File: src/rtl/gfx_bitmap_display.sv
// gfx_bitmap_display: programmable raster timing generator with framebuffer fetch.
// Scans a bitmap of FB_WIDTH x FB_HEIGHT source pixels (1/2/4/8 bpp) from a
// synchronous byte RAM and applies integer X/Y replication. Active pixels that
// fall outside the bitmap window show BORDER_RGB.
// The colour, de, hsync and vsync outputs all lag the raster counters by 3 clk.
// Optional macro GFX_PALETTE_EN adds a 16-entry x 24-bit palette for BPP <= 4.
//
// Pipeline:
//   stage 0 : raster counters; the byte address is computed combinationally
//   stage 1 : dispAddr is registered and the RAM samples it
//   stage 2 : dispData is valid; the pixel is extracted and its colour mapped
//   stage 3 : registered video outputs
module gfx_bitmap_display #(
    parameter int          H_ACTIVE   = 640,
    parameter int          H_FP       = 16,
    parameter int          H_SYNC     = 96,
    parameter int          H_BP       = 48,
    parameter int          V_ACTIVE   = 480,
    parameter int          V_FP       = 10,
    parameter int          V_SYNC     = 2,
    parameter int          V_BP       = 33,
    parameter bit          SYNC_POL   = 1'b1,
    parameter int          FB_WIDTH   = 256,
    parameter int          FB_HEIGHT  = 256,
    parameter int          BPP        = 1,
    parameter int          SCALE_X    = 1,
    parameter int          SCALE_Y    = 1,
    parameter int          ADDR_W     = 13,
    parameter logic [23:0] BORDER_RGB = 24'h000000
) (
    input  logic              clk_pixel,
    input  logic              reset,
    input  logic [ADDR_W-1:0] fb_base,
    output logic [ADDR_W-1:0] dispAddr,
    input  logic [7:0]        dispData,
    input  logic              pal_we,
    input  logic [3:0]        pal_addr,
    input  logic [23:0]       pal_data,
    output logic [7:0]        red,
    output logic [7:0]        green,
    output logic [7:0]        blue,
    output logic              hsync,
    output logic              vsync,
    output logic              de,
    output logic              frame_start
);

    localparam int H_TOTAL  = H_ACTIVE + H_FP + H_SYNC + H_BP;
    localparam int V_TOTAL  = V_ACTIVE + V_FP + V_SYNC + V_BP;
    localparam int HW       = $clog2(H_TOTAL);
    localparam int VW       = $clog2(V_TOTAL);
    localparam int HS_START = H_ACTIVE + H_FP;
    localparam int HS_END   = HS_START + H_SYNC;
    localparam int VS_START = V_ACTIVE + V_FP;
    localparam int VS_END   = VS_START + V_SYNC;
    localparam int PPB      = 8 / BPP;
    localparam int PPB_SH   = $clog2(PPB);
    localparam int SX_SH    = $clog2(SCALE_X);
    localparam int SY_SH    = $clog2(SCALE_Y);
    localparam int BPL      = FB_WIDTH * BPP / 8;
    localparam int WIN_W    = FB_WIDTH * SCALE_X;
    localparam int WIN_H    = FB_HEIGHT * SCALE_Y;

    localparam logic [HW-1:0] H_LAST   = HW'(H_TOTAL - 1);
    localparam logic [VW-1:0] V_LAST   = VW'(V_TOTAL - 1);
    localparam logic [7:0]    PIX_MASK = 8'((1 << BPP) - 1);

    // Fixed index-to-colour mapping; also the reset image of the palette.
    function automatic logic [23:0] map_colour(input logic [7:0] idx);
        logic [7:0] g;
        if (BPP == 8) begin
            return {idx[7:5], idx[7:5], idx[7:6],
                    idx[4:2], idx[4:2], idx[4:3],
                    {4{idx[1:0]}}};
        end
        if (BPP == 1)      g = {8{idx[0]}};
        else if (BPP == 2) g = {4{idx[1:0]}};
        else               g = {2{idx[3:0]}};
        return {g, g, g};
    endfunction

    logic [HW-1:0]     hcount;
    logic [VW-1:0]     vcount;
    logic              started;
    logic [ADDR_W-1:0] base;

    // Raster counters. The first clk after reset holds (0,0) and raises frame_start.
    always_ff @(posedge clk_pixel) begin
        if (reset) begin
            hcount      <= '0;
            vcount      <= '0;
            started     <= 1'b0;
            frame_start <= 1'b0;
        end else if (!started) begin
            started     <= 1'b1;
            frame_start <= 1'b1;
        end else if (hcount == H_LAST) begin
            hcount <= '0;
            if (vcount == V_LAST) begin
                vcount      <= '0;
                frame_start <= 1'b1;
            end else begin
                vcount      <= vcount + VW'(1);
                frame_start <= 1'b0;
            end
        end else begin
            hcount      <= hcount + HW'(1);
            frame_start <= 1'b0;
        end
    end

    logic [31:0]       hx, vy, src_x, src_y, byte_x;
    logic              active0, win0, hs0, vs0;
    logic [2:0]        pix0;
    logic [ADDR_W-1:0] base_eff, addr0;

    assign hx      = 32'(hcount);
    assign vy      = 32'(vcount);
    assign active0 = started && (hx < 32'(H_ACTIVE)) && (vy < 32'(V_ACTIVE));
    assign win0    = (hx < 32'(WIN_W)) && (vy < 32'(WIN_H));
    assign hs0     = started && (hx >= 32'(HS_START)) && (hx < 32'(HS_END));
    assign vs0     = started && (vy >= 32'(VS_START)) && (vy < 32'(VS_END));
    assign src_x   = hx >> SX_SH;
    assign src_y   = vy >> SY_SH;
    assign byte_x  = src_x >> PPB_SH;
    assign pix0    = 3'(src_x & 32'(PPB - 1));
    // The frame that starts now already uses the freshly presented base.
    assign base_eff = frame_start ? fb_base : base;
    assign addr0    = base_eff + ADDR_W'(src_y * 32'(BPL) + byte_x);

    // Base latch and fetch address; the address is held outside the window.
    always_ff @(posedge clk_pixel) begin
        if (reset) begin
            base     <= '0;
            dispAddr <= '0;
        end else begin
            if (frame_start)
                base <= fb_base;
            if (active0 && win0)
                dispAddr <= addr0;
        end
    end

    logic       act1, win1, hs1, vs1, act2, win2, hs2, vs2;
    logic [2:0] pix1, pix2;

    // Delay line that keeps timing flags in step with the RAM read data.
    always_ff @(posedge clk_pixel) begin
        if (reset) begin
            act1 <= 1'b0;
            win1 <= 1'b0;
            hs1  <= 1'b0;
            vs1  <= 1'b0;
            pix1 <= '0;
            act2 <= 1'b0;
            win2 <= 1'b0;
            hs2  <= 1'b0;
            vs2  <= 1'b0;
            pix2 <= '0;
        end else begin
            act1 <= active0;
            win1 <= win0;
            hs1  <= hs0;
            vs1  <= vs0;
            pix1 <= pix0;
            act2 <= act1;
            win2 <= win1;
            hs2  <= hs1;
            vs2  <= vs1;
            pix2 <= pix1;
        end
    end

    logic [7:0]  idx2;
    logic [23:0] pix_rgb;

    assign idx2 = 8'(dispData >> (32'(pix2) * 32'(BPP))) & PIX_MASK;

`ifdef GFX_PALETTE_EN
    logic [23:0] pal [16];

    // Palette register file; a write is seen by the lookup on the next clk.
    always_ff @(posedge clk_pixel) begin
        if (reset) begin
            for (int i = 0; i < 16; i++)
                pal[i] <= map_colour(8'(i));
        end else if (pal_we) begin
            pal[pal_addr] <= pal_data;
        end
    end

    assign pix_rgb = (BPP <= 4) ? pal[idx2[3:0]] : map_colour(idx2);
`else
    logic pal_unused;

    assign pal_unused = ^{pal_we, pal_addr, pal_data};
    assign pix_rgb    = map_colour(idx2);
`endif

    // Registered video outputs; blanked colour outside the active area.
    always_ff @(posedge clk_pixel) begin
        if (reset) begin
            de    <= 1'b0;
            red   <= 8'h00;
            green <= 8'h00;
            blue  <= 8'h00;
            hsync <= ~SYNC_POL;
            vsync <= ~SYNC_POL;
        end else begin
            de    <= act2;
            hsync <= hs2 ? SYNC_POL : ~SYNC_POL;
            vsync <= vs2 ? SYNC_POL : ~SYNC_POL;
            if (!act2)
                {red, green, blue} <= 24'h000000;
            else if (win2)
                {red, green, blue} <= pix_rgb;
            else
                {red, green, blue} <= BORDER_RGB;
        end
    end

endmodule

File: config.mk
export PLATFORM = ihp-sg13g2
export DESIGN_NAME = gfx_bitmap_display
export DESIGN_NICKNAME = d
export VERILOG_FILES = /design/src/rtl/gfx_bitmap_display.sv
export SDC_FILE = /design/constraint.sdc
export NUM_CORES = 1
export LEC_CHECK = 0
export BUFFER_PORTS_ARGS = -buffer_cell sg13g2_buf_2
export CORE_MARGIN = 20
export CORE_UTILIZATION = 51
export DETAILED_ROUTE_END_ITERATION = 10
export PLACE_DENSITY = 0.79
export SYNTH_ARGS = -nofsm -noshare
export SYNTH_HDL_FRONTEND = slang
export SYNTH_SLANG_ARGS = --single-unit
export TNS_END_PERCENT = 20
File: constraint.sdc
create_clock -name clk_pixel -period 1.7 [get_ports clk_pixel]
set_input_delay 0.17 -clock clk_pixel [delete_from_list [all_inputs] [get_ports clk_pixel]]
set_output_delay 0.17 -clock clk_pixel [all_outputs]
set_load 0.005 [all_outputs]
======== Word level (Yosys, flattened, before mapping) ========
Cells that the tools add are included.
operators by class
  $add $sub $neg .......................... 4
  $lt $le $gt $ge ......................... 8
  equality and inequality tests ........... 2
  shift-type cells ........................ 1
  muxes and demuxes ....................... 9
  bitwise logic cells ..................... 2
  reduce and logical (&&, ||, !) cells .... 10
operators by type and width
  cell                                                                                  number
  10-bit by 9-bit < comparator with 1-bit output, second input constant                 4
  10-bit by 1-bit adder with 10-bit output, second input constant                       2
  10-bit equality test, second input constant                                           2
  10-bit < comparator, second input constant                                            2
  10-bit 2-to-1 mux                                                                     2
  13-bit adder                                                                          1
  13-bit by 7-bit adder with 13-bit output                                              1
  13-bit 2-to-1 mux                                                                     1
  10-bit greater-or-equal comparator, second input constant                             1
  10-bit by 9-bit greater-or-equal comparator with 1-bit output, second input constant  1
  1-bit logical AND                                                                     8
  8-bit by 3-bit right shift with 1-bit output                                          1
  1-bit 2-to-1 mux                                                                      6
  3-bit OR reduction                                                                    1
  1-bit inverter                                                                        2
  2-bit AND reduction                                                                   1
storage, ports and cells
  flip-flop bits (word level) ............. 66
  output and inout bits ................... 41
  word-level logic and storage cells ...... 56

======== Depth between registers and ports, before layout ========
Gate-level depths: netlist of the first run.
  depth in word-level cells ............... 4
  depth in mapped cells ................... 13
  depth with buffers taken out ............ 9

======== Worst setup path after synthesis of the first run ========
No wires, ideal clock.
  path type ............................... register -> register
  from .................................... reg frame_start
  to ...................................... reg dispAddr[12]
  library setup time ...................... 0.120 ns
  arrival time ............................ 1.582 ns
  path slack .............................. -0.002 ns
  cell stages (with the launch flop) ...... 13
  path buffers ............................ 3
  clock period less this slack ............ 1.702 ns
  cells stage by stage .................... dfrbpq_1 -> buf_16 -> mux2_2 -> buf_8 -> xnor2_1 -> a21oi_2 -> a221oi_1 -> buf_4 -> o21ai_1 -> o21ai_1 -> nand4_1 -> mux2_1 -> nand2_1
on the way
  longest elaborated chain between the ends .. 2
ends and longest elaborated chain
  what                      line  RTL
  start: declaration        45    output logic frame_start
  start signal: assignment  93    frame_start <= 1'b0;
  start signal: assignment  96    frame_start <= 1'b1;
  start signal: assignment  101   frame_start <= 1'b1;
  13-bit 2-to-1 mux         n/a
  13-bit adder              129   assign addr0 = base_eff + ADDR_W'(src_y * 32'(BPL) + byte_x);
  end signal: assignment    140   dispAddr <= addr0;
  end: declaration          34    output logic [ADDR_W-1:0] dispAddr,
Every way passes these cells.
A chain may end at the register's enable or synchronous reset.

======== Worst setup path in the final report of the first run ========
  from .................................... reg frame_start
  to ...................................... reg dispAddr[10]
The elaborated chain is that of the path after synthesis.

==> summary.txt, run 1 <==
Die width: 160 um
Num tapcells: 0
Compound-Gate Fraction of Synth Area: 7.51%
HP Class: input port to register
VDD IR-drop max: 13200 uV
Setup Total Neg Slack: -0.337 ns
Inserted Diodes: 0
Total GRT Usage: 7.29%
Leakage dissipation: 330 nW
Post-detail-place hpwl: 10.5 mm
Root Driver: buf_4
Starting density of the core: 54.0%
Global-route wire length before repair: 21.8 mm
Drt total wl: 13.5 mm
Initial antenna violation count: 0
Nets: 698
Drt pass-1 iters: 4
CTS tree: built
Clk pin slew, worst setup/hold paths: 0.03 ns
Number of I/O pins: 93
Post-DRT Antenna Nets: 0
Clock skew: 0.00562 ns
Period utilization: 105%
Cell count of the worst reg-to-reg path: 12
Total number of vias: 3557
Grt peak-use layer: Metal2
Clock Latency Late Sink: 0.33 ns
Min Hold Slack: 0.0996 ns
Crit path DAT: 1.99 ns
Post-Syn Area: 7320 sq um
DRC errors left: 0
Max stage delay on crit path: 0.21 ns
Pint: 3.00 mW
Critical path startpoint category: register
Multiplexer share of the synthesized area: 4.54%
Area delta synth->final: 23.0%
Wirelength per Cell: 20.4 um
Die height: 160 um
Clock share of power: 33.1%
Post-synthesis register bit count: 66
CP required: 1.91 ns
Port buffer count: 63
Pins over their fanout limit: 1
Post-synthesis simple-gate area fraction: 26.5%
Post-synth cell types: 37
Vias in the first global route: 3541
Vias/cell: 5.41
Initial drt markers: 217
Max H-tree Level: 4
Final Wtd Congestion: 0.578
Max-cap violation count: 0
Core area: 13600 sq um
FMAX: 561 MHz
Die area: 25500 sq um
Synth Warn #: 1
Worst-Margin Slew: 0.274 ns
Failing checks: max-fanout violations, negative setup slack
Top Family by Delay on Critical Path: compound AO/OA/AOI/OAI gates
FF-to-FF End: dispAddr[10]
Metal2 Track Usage GR: 19.0%
PnR worst setup slack: -0.0817 ns
Hold EP: act1
Hold Vio Cnt, Final: 0
Post-synthesis sequential area ratio: 44.2%
Leading cell type in the layout, fill and taps excluded: buf_1
Critical setup path kind: register to register
Gate power share: 6.9%
Final setup violation count: 5
CTS Buffer Depth: 2
Max Slew Vio Count: 0
Crit path top cell by count: o21ai_1
Num rows: 30
Xor/xnor share of the synthesized area: 8.73%
Critical path buffers and inverters: 3
Worst Path Max Fanout: 7
Commonest non-fill, non-tap cells in the layout: buf_1, buf_2, tiehi
R2R setup slack: -0.08 ns
Sequential share of power: 60.1%
GRT Metal4 Usage: 0%
WHS Path Cells: 3
GRT overflow: 0
Switching fraction of total power: 17.0%
CTS Sinks: 66
Tmin final: 1.78 ns
Total CTS buffers: 17
Slew headroom: 89.1%
Fraction of layout cells with a size suffix above 1: 16.3%
GR Layer Usage Metal3: 11.1%
Mapped Cells: 470
Largest family of logic cells by synthesized area: simple AND/OR/NAND/NOR gates
Outcome: finished, violations left
Crit end category: register
R2R Path Start: frame_start
Post-Syn Area per Cell: 15.6 sq um
Largest net degree at the start of global routing: 17
Sw power: 0.613 mW
Hold buffer count at CTS: 0
Crit path cell chain: buf_8 -> mux2_2 -> xnor2_1 -> buf_1 -> o21ai_1 -> nand4_1 -> o21ai_1 -> buf_1 -> nor2_2 -> o21ai_1 -> xnor2_1 -> a21oi_1
RSZ-0062 raised after global routing: yes
Crit-path slowest cell: o21ai_1
Pwr Density: 401 nW/um^2
Hold Startpoint: reset
-- power groups by stage --
stage	clock (mW)	combinational [mW]	sequential (mW)
CTS	1.22	0.243	2.17
global placement	0	0.230	2.19
floorplan	0	0.169	2.19
finish	1.19	0.248	2.17
global route	1.30	0.276	2.17
detailed placement	0	0.236	2.19
-- registers in the layout (all words and copies together) (netlist names), 3 cells and up --
register  count
base         13
dispAddr     13
hcount       10
vcount       10
pix1          3
pix2          3
-- synth_stat cells, drive strengths merged --
cell / number / area (sq um)
nand2: 32 / 232
nand3: 19 / 172
nor3: 25 / 241
and3: 5 / 63.5
buf: 60 / 553
or2: 7 / 63.5
a22oi: 2 / 21.7
or3: 6 / 76.2
tiehi: 1 / 7.26
or4: 3 / 43.5
nor4: 9 / 120
a21oi: 21 / 201
a221oi: 2 / 29.0
and4: 3 / 43.5
dfrbpq: 66 / 3230
nor2: 55 / 399
nor2b: 18 / 163
mux4: 2 / 76.2
xor2: 16 / 232
inv: 12 / 67.1
mux2: 14 / 256
o21ai: 30 / 272
a21o: 2 / 25.4
xnor2: 28 / 406
and2: 15 / 136
nand2b: 2 / 18.1
nand4: 14 / 152
nand3b: 1 / 12.7
-- metal layers --
metal / vias to the layer above / routed length (um)
Metal1: 1925 / -
Metal2: 1542 / 7320
Metal3: 90 / 5740
Metal4: 0 / 400
Metal5: - / 0
-- cells by family after synthesis --
kind of cell	count (synthesis)
and+or+nand+nor	214
buffers and inverters	72
other	1
muxes	16
xor gates and xnor gates	44
AOI/OAI and AO/OA	57
DFF	66
-- worst min-delay path: stages --
cell and delay (ns):
buf_2 0.08, nor3_1 0.06, and3_1 0.09
-- worst max-delay path by stage --
stage / startpoint / endpoint / slack (ns) / cells after the start
CTS: frame_start / dispAddr[11] / -0.02 / 12
global route: frame_start / dispAddr[7] / -0.20 / 12
global placement: frame_start / dispAddr[7] / -0.02 / 11
detailed placement: frame_start / dispAddr[11] / -0.07 / 12
finish: frame_start / dispAddr[10] / -0.08 / 12
floorplan: frame_start / dispAddr[12] / 0.005 / 12
-- cell type report --
| type | count | area, sq um |
|---|---|---|
| timing repair buffer | 152 | 1250 |
| clock inverter | 14 | 76.2 |
| clock buffer | 17 | 392 |
| sequential | 66 | 3240 |
| fill | 699 | 4550 |
| multi-input combinational | 331 | 3500 |
| inverter | 12 | 67.1 |
| tie | 66 | 479 |
-- through the flow --
stage	setup WS (ns)	utilization (%)	power (mW)	instance area (sq um)	instances
4_1_cts	-0.0205	66.1	3.64	8950	654
3_5_place_dp	-0.0695	61.8	2.43	8370	612
6_report	-0.0817	66.4	3.61	9000	658
3_3_place_gp	-0.0247	61.8	2.42	8370	612
5_1_grt	-0.200	66.4	3.75	9000	658
2_1_floorplan	0.00467	-	2.36	7790	535
-- repair_timing --
action | in CTS | in global routing
hold endpoints to repair | 0 | 0
setup buffers | 11 | 4
gates resized for setup | 10 | 4
pin swaps | 25 | 16
endpoints found under the setup margin | 6 | 8
No activity file was read; power rests on OpenSTA's default activity.
==> run 2: changes to the inputs <==
==> constraint.sdc (replaced) <==
create_clock -name clk_pixel -period 1.7 [get_ports clk_pixel]
set_input_delay 0.34 -clock clk_pixel [delete_from_list [all_inputs] [get_ports clk_pixel]]
set_output_delay 0.34 -clock clk_pixel [all_outputs]
set_load 0.005 [all_outputs]
==> run 2 against run 1 <==
The flow still finishes with violations (max-fanout violations, negative setup slack). Sequential share of layout area down 0.13 points. Register-to-register slack about the same. Critical endpoint is now dispAddr[12]. Flip-flop and latch count unchanged. Via count up 1.4%. Combinational power up 2%. Maximum frequency down 0.29%. Clock power about the same. Largest cell class unchanged. Largest power group unchanged. Design area up 0.36%. Non-clock buffer count up 1. Critical path depth down 1.
==> summary.txt, run 2 (same netlist as run 1, synthesis figures left out) <==
Critical path startpoint category: register
Total chip power: 3.62 mW
GRT overflow: 0
Metal2 WL: 7.82 mm
Nets: 699
Wirelength per Cell: 21.7 um
Initial antenna violation count: 0
Slew headroom: 89.4%
Total GRT Usage: 7.72%
Placed cell areas: 8450 sq um
Number of I/O pins: 93
Drt pass-1 iters: 4
Sw power: 0.618 mW
Pwr Density: 401 nW/um^2
Area delta synth->final: 23.4%
Post-detail-place hpwl: 11.2 mm
Final setup violation count: 5
Pint: 3.00 mW
Crit path cell chain: buf_8 -> mux2_1 -> a22oi_1 -> o21ai_1 -> a221oi_1 -> buf_2 -> o21ai_1 -> o21ai_1 -> nand4_1 -> mux2_1 -> nand2_1
Vias/cell: 5.47
Fraction of layout cells with a size suffix above 1: 16.5%
Port buffer count: 63
Leakage dissipation: 330 nW
FMAX: 560 MHz
Max-cap violation count: 0
Total CTS buffers: 17
Die height: 160 um
Pins over their fanout limit: 1
Crit-path slowest cell: dfrbpq_2
Crit path DAT: 2.01 ns
Max Slew Vio Count: 0
Num tapcells: 0
Root Driver: buf_4
Die width: 160 um
Worst-Margin Slew: 0.266 ns
Wire length on Metal4: 629 um
Commonest non-fill, non-tap cells in the layout: buf_1, buf_2, tiehi
Crit end category: register
CTS Sinks: 66
Global-route wire length before repair: 22.8 mm
Critical setup path kind: register to register
Failing checks: max-fanout violations, negative setup slack
Gate power share: 7.0%
Inserted Diodes: 0
RSZ-0062 raised after global routing: yes
Starting density of the core: 54.0%
Final instance area: 9030 sq um
Period utilization: 105%
Total number of vias: 3607
Hold buffer count at CTS: 0
Vias in the first global route: 3516
Outcome: finished, violations left
Min Hold Slack: 0.178 ns
Clock Latency Late Sink: 0.34 ns
CTS tree: built
Sequential share of power: 60.0%
Clk pin slew, worst setup/hold paths: 0.03 ns
Largest net degree at the start of global routing: 17
Crit path top cell by count: o21ai_1
Tmin final: 1.79 ns
Max H-tree Level: 4
Num rows: 30
Core area: 13600 sq um
Final Wtd Congestion: 0.580
PnR worst setup slack: -0.0869 ns
Initial drt markers: 245
CTS Buffer Depth: 2
VDD IR-drop max: 4600 uV
Clock skew: 0.00470 ns
Routed Metal3 length: 5.80 mm
Max stage delay on crit path: 0.22 ns
Switching fraction of total power: 17.1%
Post-DRT Antenna Nets: 0
CP required: 1.92 ns
Die area: 25500 sq um
Worst Path Max Fanout: 6
HP Class: input port to register
Clock share of power: 33.0%
Leading cell type in the layout, fill and taps excluded: buf_1
Drt total wl: 14.3 mm
DRC errors left: 0
Biggest regs: base: 13 flops, dispAddr: 13 flops
Hold Vio Cnt, Final: 0
## run 2: path summary, 6_finish.rpt
check        slack (ns)  cells past startpoint            to   startpoint
min                0.18                      2           vs2        reset
max               -0.09                     11  dispAddr[12]  frame_start
min reg2reg        0.26                      1       pix2[1]      pix1[1]
max reg2reg       -0.09                     11  dispAddr[12]  frame_start
## run 2: what timing repair did
item / CTS / global route
pin swaps: 21 / 6
endpoints found under the hold margin: 0 / 0
gates resized for setup: 12 / 1
setup buffers: 4 / 2
setup endpoints to repair: 7 / 7
## run 2: layout make-up
cell class / instances / area [sq um]
sequential: 66 / 3240
timing repair buffer: 153 / 1280
fill: 679 / 4520
multi-input combinational: 331 / 3500
clock inverter: 14 / 76.2
clock buffer: 17 / 392
tie: 66 / 479
inverter: 12 / 67.1
## run 2: power groups by stage
stage	Sequential, mW	Clock, mW	Combinational, mW
finish	2.17	1.19	0.254
floorplan	2.19	0	0.169
detailed placement	2.19	0	0.245
global placement	2.19	0	0.236
CTS	2.17	1.22	0.252
global route	2.17	1.29	0.283
## run 2: critical path: cells and delay by family (launching register included)
family,cells,cell delay (ns)
buffers and inverters,2,0.24
muxes,2,0.37
and+or+nand+nor,2,0.24
AOI/OAI and AO/OA,5,0.61
DFF,1,0.22
## run 2: layer usage
metal	vias up	global-route usage [%]	part of all wire, %
Metal5	-	0	0.15
Metal2	1587	20.8	55
Metal3	99	11.1	41
Metal1	1919	-	-
Metal4	2	0.194	4.4
## run 2: stage by stage
stage | util [%] | TNS, ns | cells | setup slack, ns
detailed placement | 62.4 | -0.748 | 622 | -0.156
global placement | 62.4 | -0.499 | 622 | -0.116
finish | 66.6 | -0.362 | 659 | -0.0869
CTS | 66.5 | -0.287 | 657 | -0.0774
floorplan | - | 0 | 535 | 0.00467
global route | 66.6 | -1.21 | 659 | -0.225
==> run 3: changes to the inputs <==
- SETUP_SLACK_MARGIN: default -> 0.15
==> run 3 against run 2 <==
The run still ends with max-fanout violations, negative setup slack unresolved. Power is 0.33% lower. Sequential power is essentially flat. Combinational power is 4% lower. Global-route usage fell by 0.34 points. Register-to-register slack is essentially flat. Die area did not move. Worst setup slack improved by 0.00064 ns. Core utilization is 0.39 points lower. Highest routed layer is now Metal4.
==> summary.txt, run 3 (same netlist as run 1, synthesis figures left out) <==
Outcome: finished, violations left
Failing checks: max-fanout violations, negative setup slack
Clk pin slew, worst setup/hold paths: 0.03 ns
Clock Latency Late Sink: 0.33 ns
Initial drt markers: 219
Post-DRT Antenna Nets: 0
Drt pass-1 iters: 4
Wirelength per Cell: 21.1 um
Core area: 13600 sq um
Worst-Margin Slew: 0.314 ns
Vias/cell: 5.46
Clock share of power: 33.0%
PnR worst setup slack: -0.0862 ns
Pins over their fanout limit: 1
Sw power: 0.611 mW
Total chip power: 3.61 mW
Gate power share: 6.8%
Commonest non-fill, non-tap cells in the layout: buf_2, buf_1, tiehi
Die area: 25500 sq um
HP Class: input port to register
Final Wtd Congestion: 0.579
Total CTS buffers: 17
Leakage dissipation: 338 nW
Die width: 160 um
Initial antenna violation count: 0
Max stage delay on crit path: 0.26 ns
Hold buffer count at CTS: 0
Crit path cell chain: mux2_2 -> xnor2_1 -> a21oi_2 -> a221oi_1 -> buf_2 -> buf_2 -> buf_1 -> o21ai_1 -> nand3_1 -> o21ai_1 -> buf_1 -> nor3_1 -> nor4_1
Period utilization: 105%
Global-route wire length before repair: 22.0 mm
RSZ-0062 raised after global routing: yes
Vias in the first global route: 3485
Hold Vio Cnt, Final: 0
Largest net degree at the start of global routing: 17
Switching fraction of total power: 16.9%
Setup Total Neg Slack: -0.347 ns
Post-detail-place hpwl: 10.9 mm
Max Slew Vio Count: 0
Area delta synth->final: 22.7%
Num tapcells: 0
Cell count of the worst reg-to-reg path: 13
Critical path startpoint category: register
Fin cells: 656
Tmin final: 1.79 ns
Die height: 160 um
Min Hold Slack: 0.166 ns
Fraction of layout cells with a size suffix above 1: 16.8%
Top Family by Delay on Critical Path: compound AO/OA/AOI/OAI gates
Pwr Density: 402 nW/um^2
Drt total wl: 13.9 mm
VDD IR-drop max: 5830 uV
Biggest regs: base: 13 flops, dispAddr: 13 flops
Max H-tree Level: 4
CP required: 1.90 ns
Max-cap violation count: 0
Stages on the worst setup path: 13
Slew headroom: 87.5%
Total number of vias: 3582
CTS tree: built
CTS Sinks: 66
Pint: 3.00 mW
WHS Path Cells: 2
FMAX: 560 MHz
Num rows: 30
GRT overflow: 0
Filler cells: 676
Inserted Diodes: 0
Port buffer count: 63
Critical path buffers and inverters: 4
Starting density of the core: 54.0%
DRC errors left: 0
Critical setup path kind: register to register
Root Driver: buf_4
Nets: 696
Leading cell type in the layout, fill and taps excluded: buf_2
Dpl cells: 617
CTS Buffer Depth: 2
Crit path DAT: 1.98 ns
Crit end category: register
Worst Path Max Fanout: 8
Number of I/O pins: 93
Clock skew: 0.00359 ns
Crit-path slowest cell: dfrbpq_2
Core Util, Final: 66.3%
Final setup violation count: 6
Sequential share of power: 60.2%
Total GRT Usage: 7.38%
[run 3: cell types whose count changed in the layout (fill, tap and decap cells not counted)]
cell      change
a21oi_1       -1
nor2_1        +1
buf_2         +3
buf_8         -1
dfrbpq_1      -2
buf_4         -1
nor4_1        +1
nor3_2        -1
nor3_1        +1
buf_1         -4
a21oi_2       +1
nor2_2        -1
nor4_2        -1
dfrbpq_2      +2
[run 3: power groups by stage]
stage | sequential [mW] | clock [mW] | combinational (mW)
floorplan | 2.19 | 0 | 0.170
global placement | 2.19 | 0 | 0.228
detailed placement | 2.19 | 0 | 0.236
CTS | 2.17 | 1.22 | 0.241
global route | 2.18 | 1.28 | 0.270
finish | 2.17 | 1.19 | 0.245
[run 3: path summary, 6_finish.rpt]
kind         slack [ns]      endpoint   startpoint
max               -0.09  dispAddr[11]  frame_start
max reg2reg       -0.09  dispAddr[11]  frame_start
min                0.17   frame_start        reset
min reg2reg        0.26       pix2[2]      pix1[2]
[run 3: area by class of cell]
cell class                      instances  area [sq um]  area share (%)
Sequential cell                        66          3240            36.1
Clock inverter                         14          76.2           0.849
Clock buffer                           17           392            4.36
Inverter                               12          67.1           0.748
Tie cell                               66           479            5.33
Timing Repair Buffer                  150          1240            13.8
Multi-Input combinational cell        331          3490            38.8
[run 3: layer usage]
layer   global-route usage, %  vias up  wire (um)
Metal1                      -     1912          -
Metal2                   19.5     1538       7540
Metal3                   11.0      132       5640
Metal5                      0        -          0
Metal4                 0.0705        0        667
[run 3: worst register-to-register path, stage by stage (launching register included)]
cell and delay, ns:
dfrbpq_2 0.26, mux2_2 0.23, xnor2_1 0.16, a21oi_2 0.09, a221oi_1 0.05, buf_2 0.11, buf_2 0.09, buf_1 0.07
o21ai_1 0.09, nand3_1 0.10, o21ai_1 0.14, buf_1 0.10, nor3_1 0.04, nor4_1 0.14
[run 3: stage by stage]
stage                     instance area, sq um  setup slack [ns]
after CTS                                 8940           -0.0623
after floorplan                           7790            0.0421
final                                     8980           -0.0862
after global placement                    8410           -0.0924
after global routing                      8980            -0.227
after detailed placement                  8410            -0.172
[run 3: timing repair]
action | 4_1_cts | 5_1_grt
pin swaps | 21 | 12
hold endpoints to repair | 0 | 0
resized for setup | 5 | 8
setup buffers | 6 | 2
setup endpoints to repair | 7 | 13
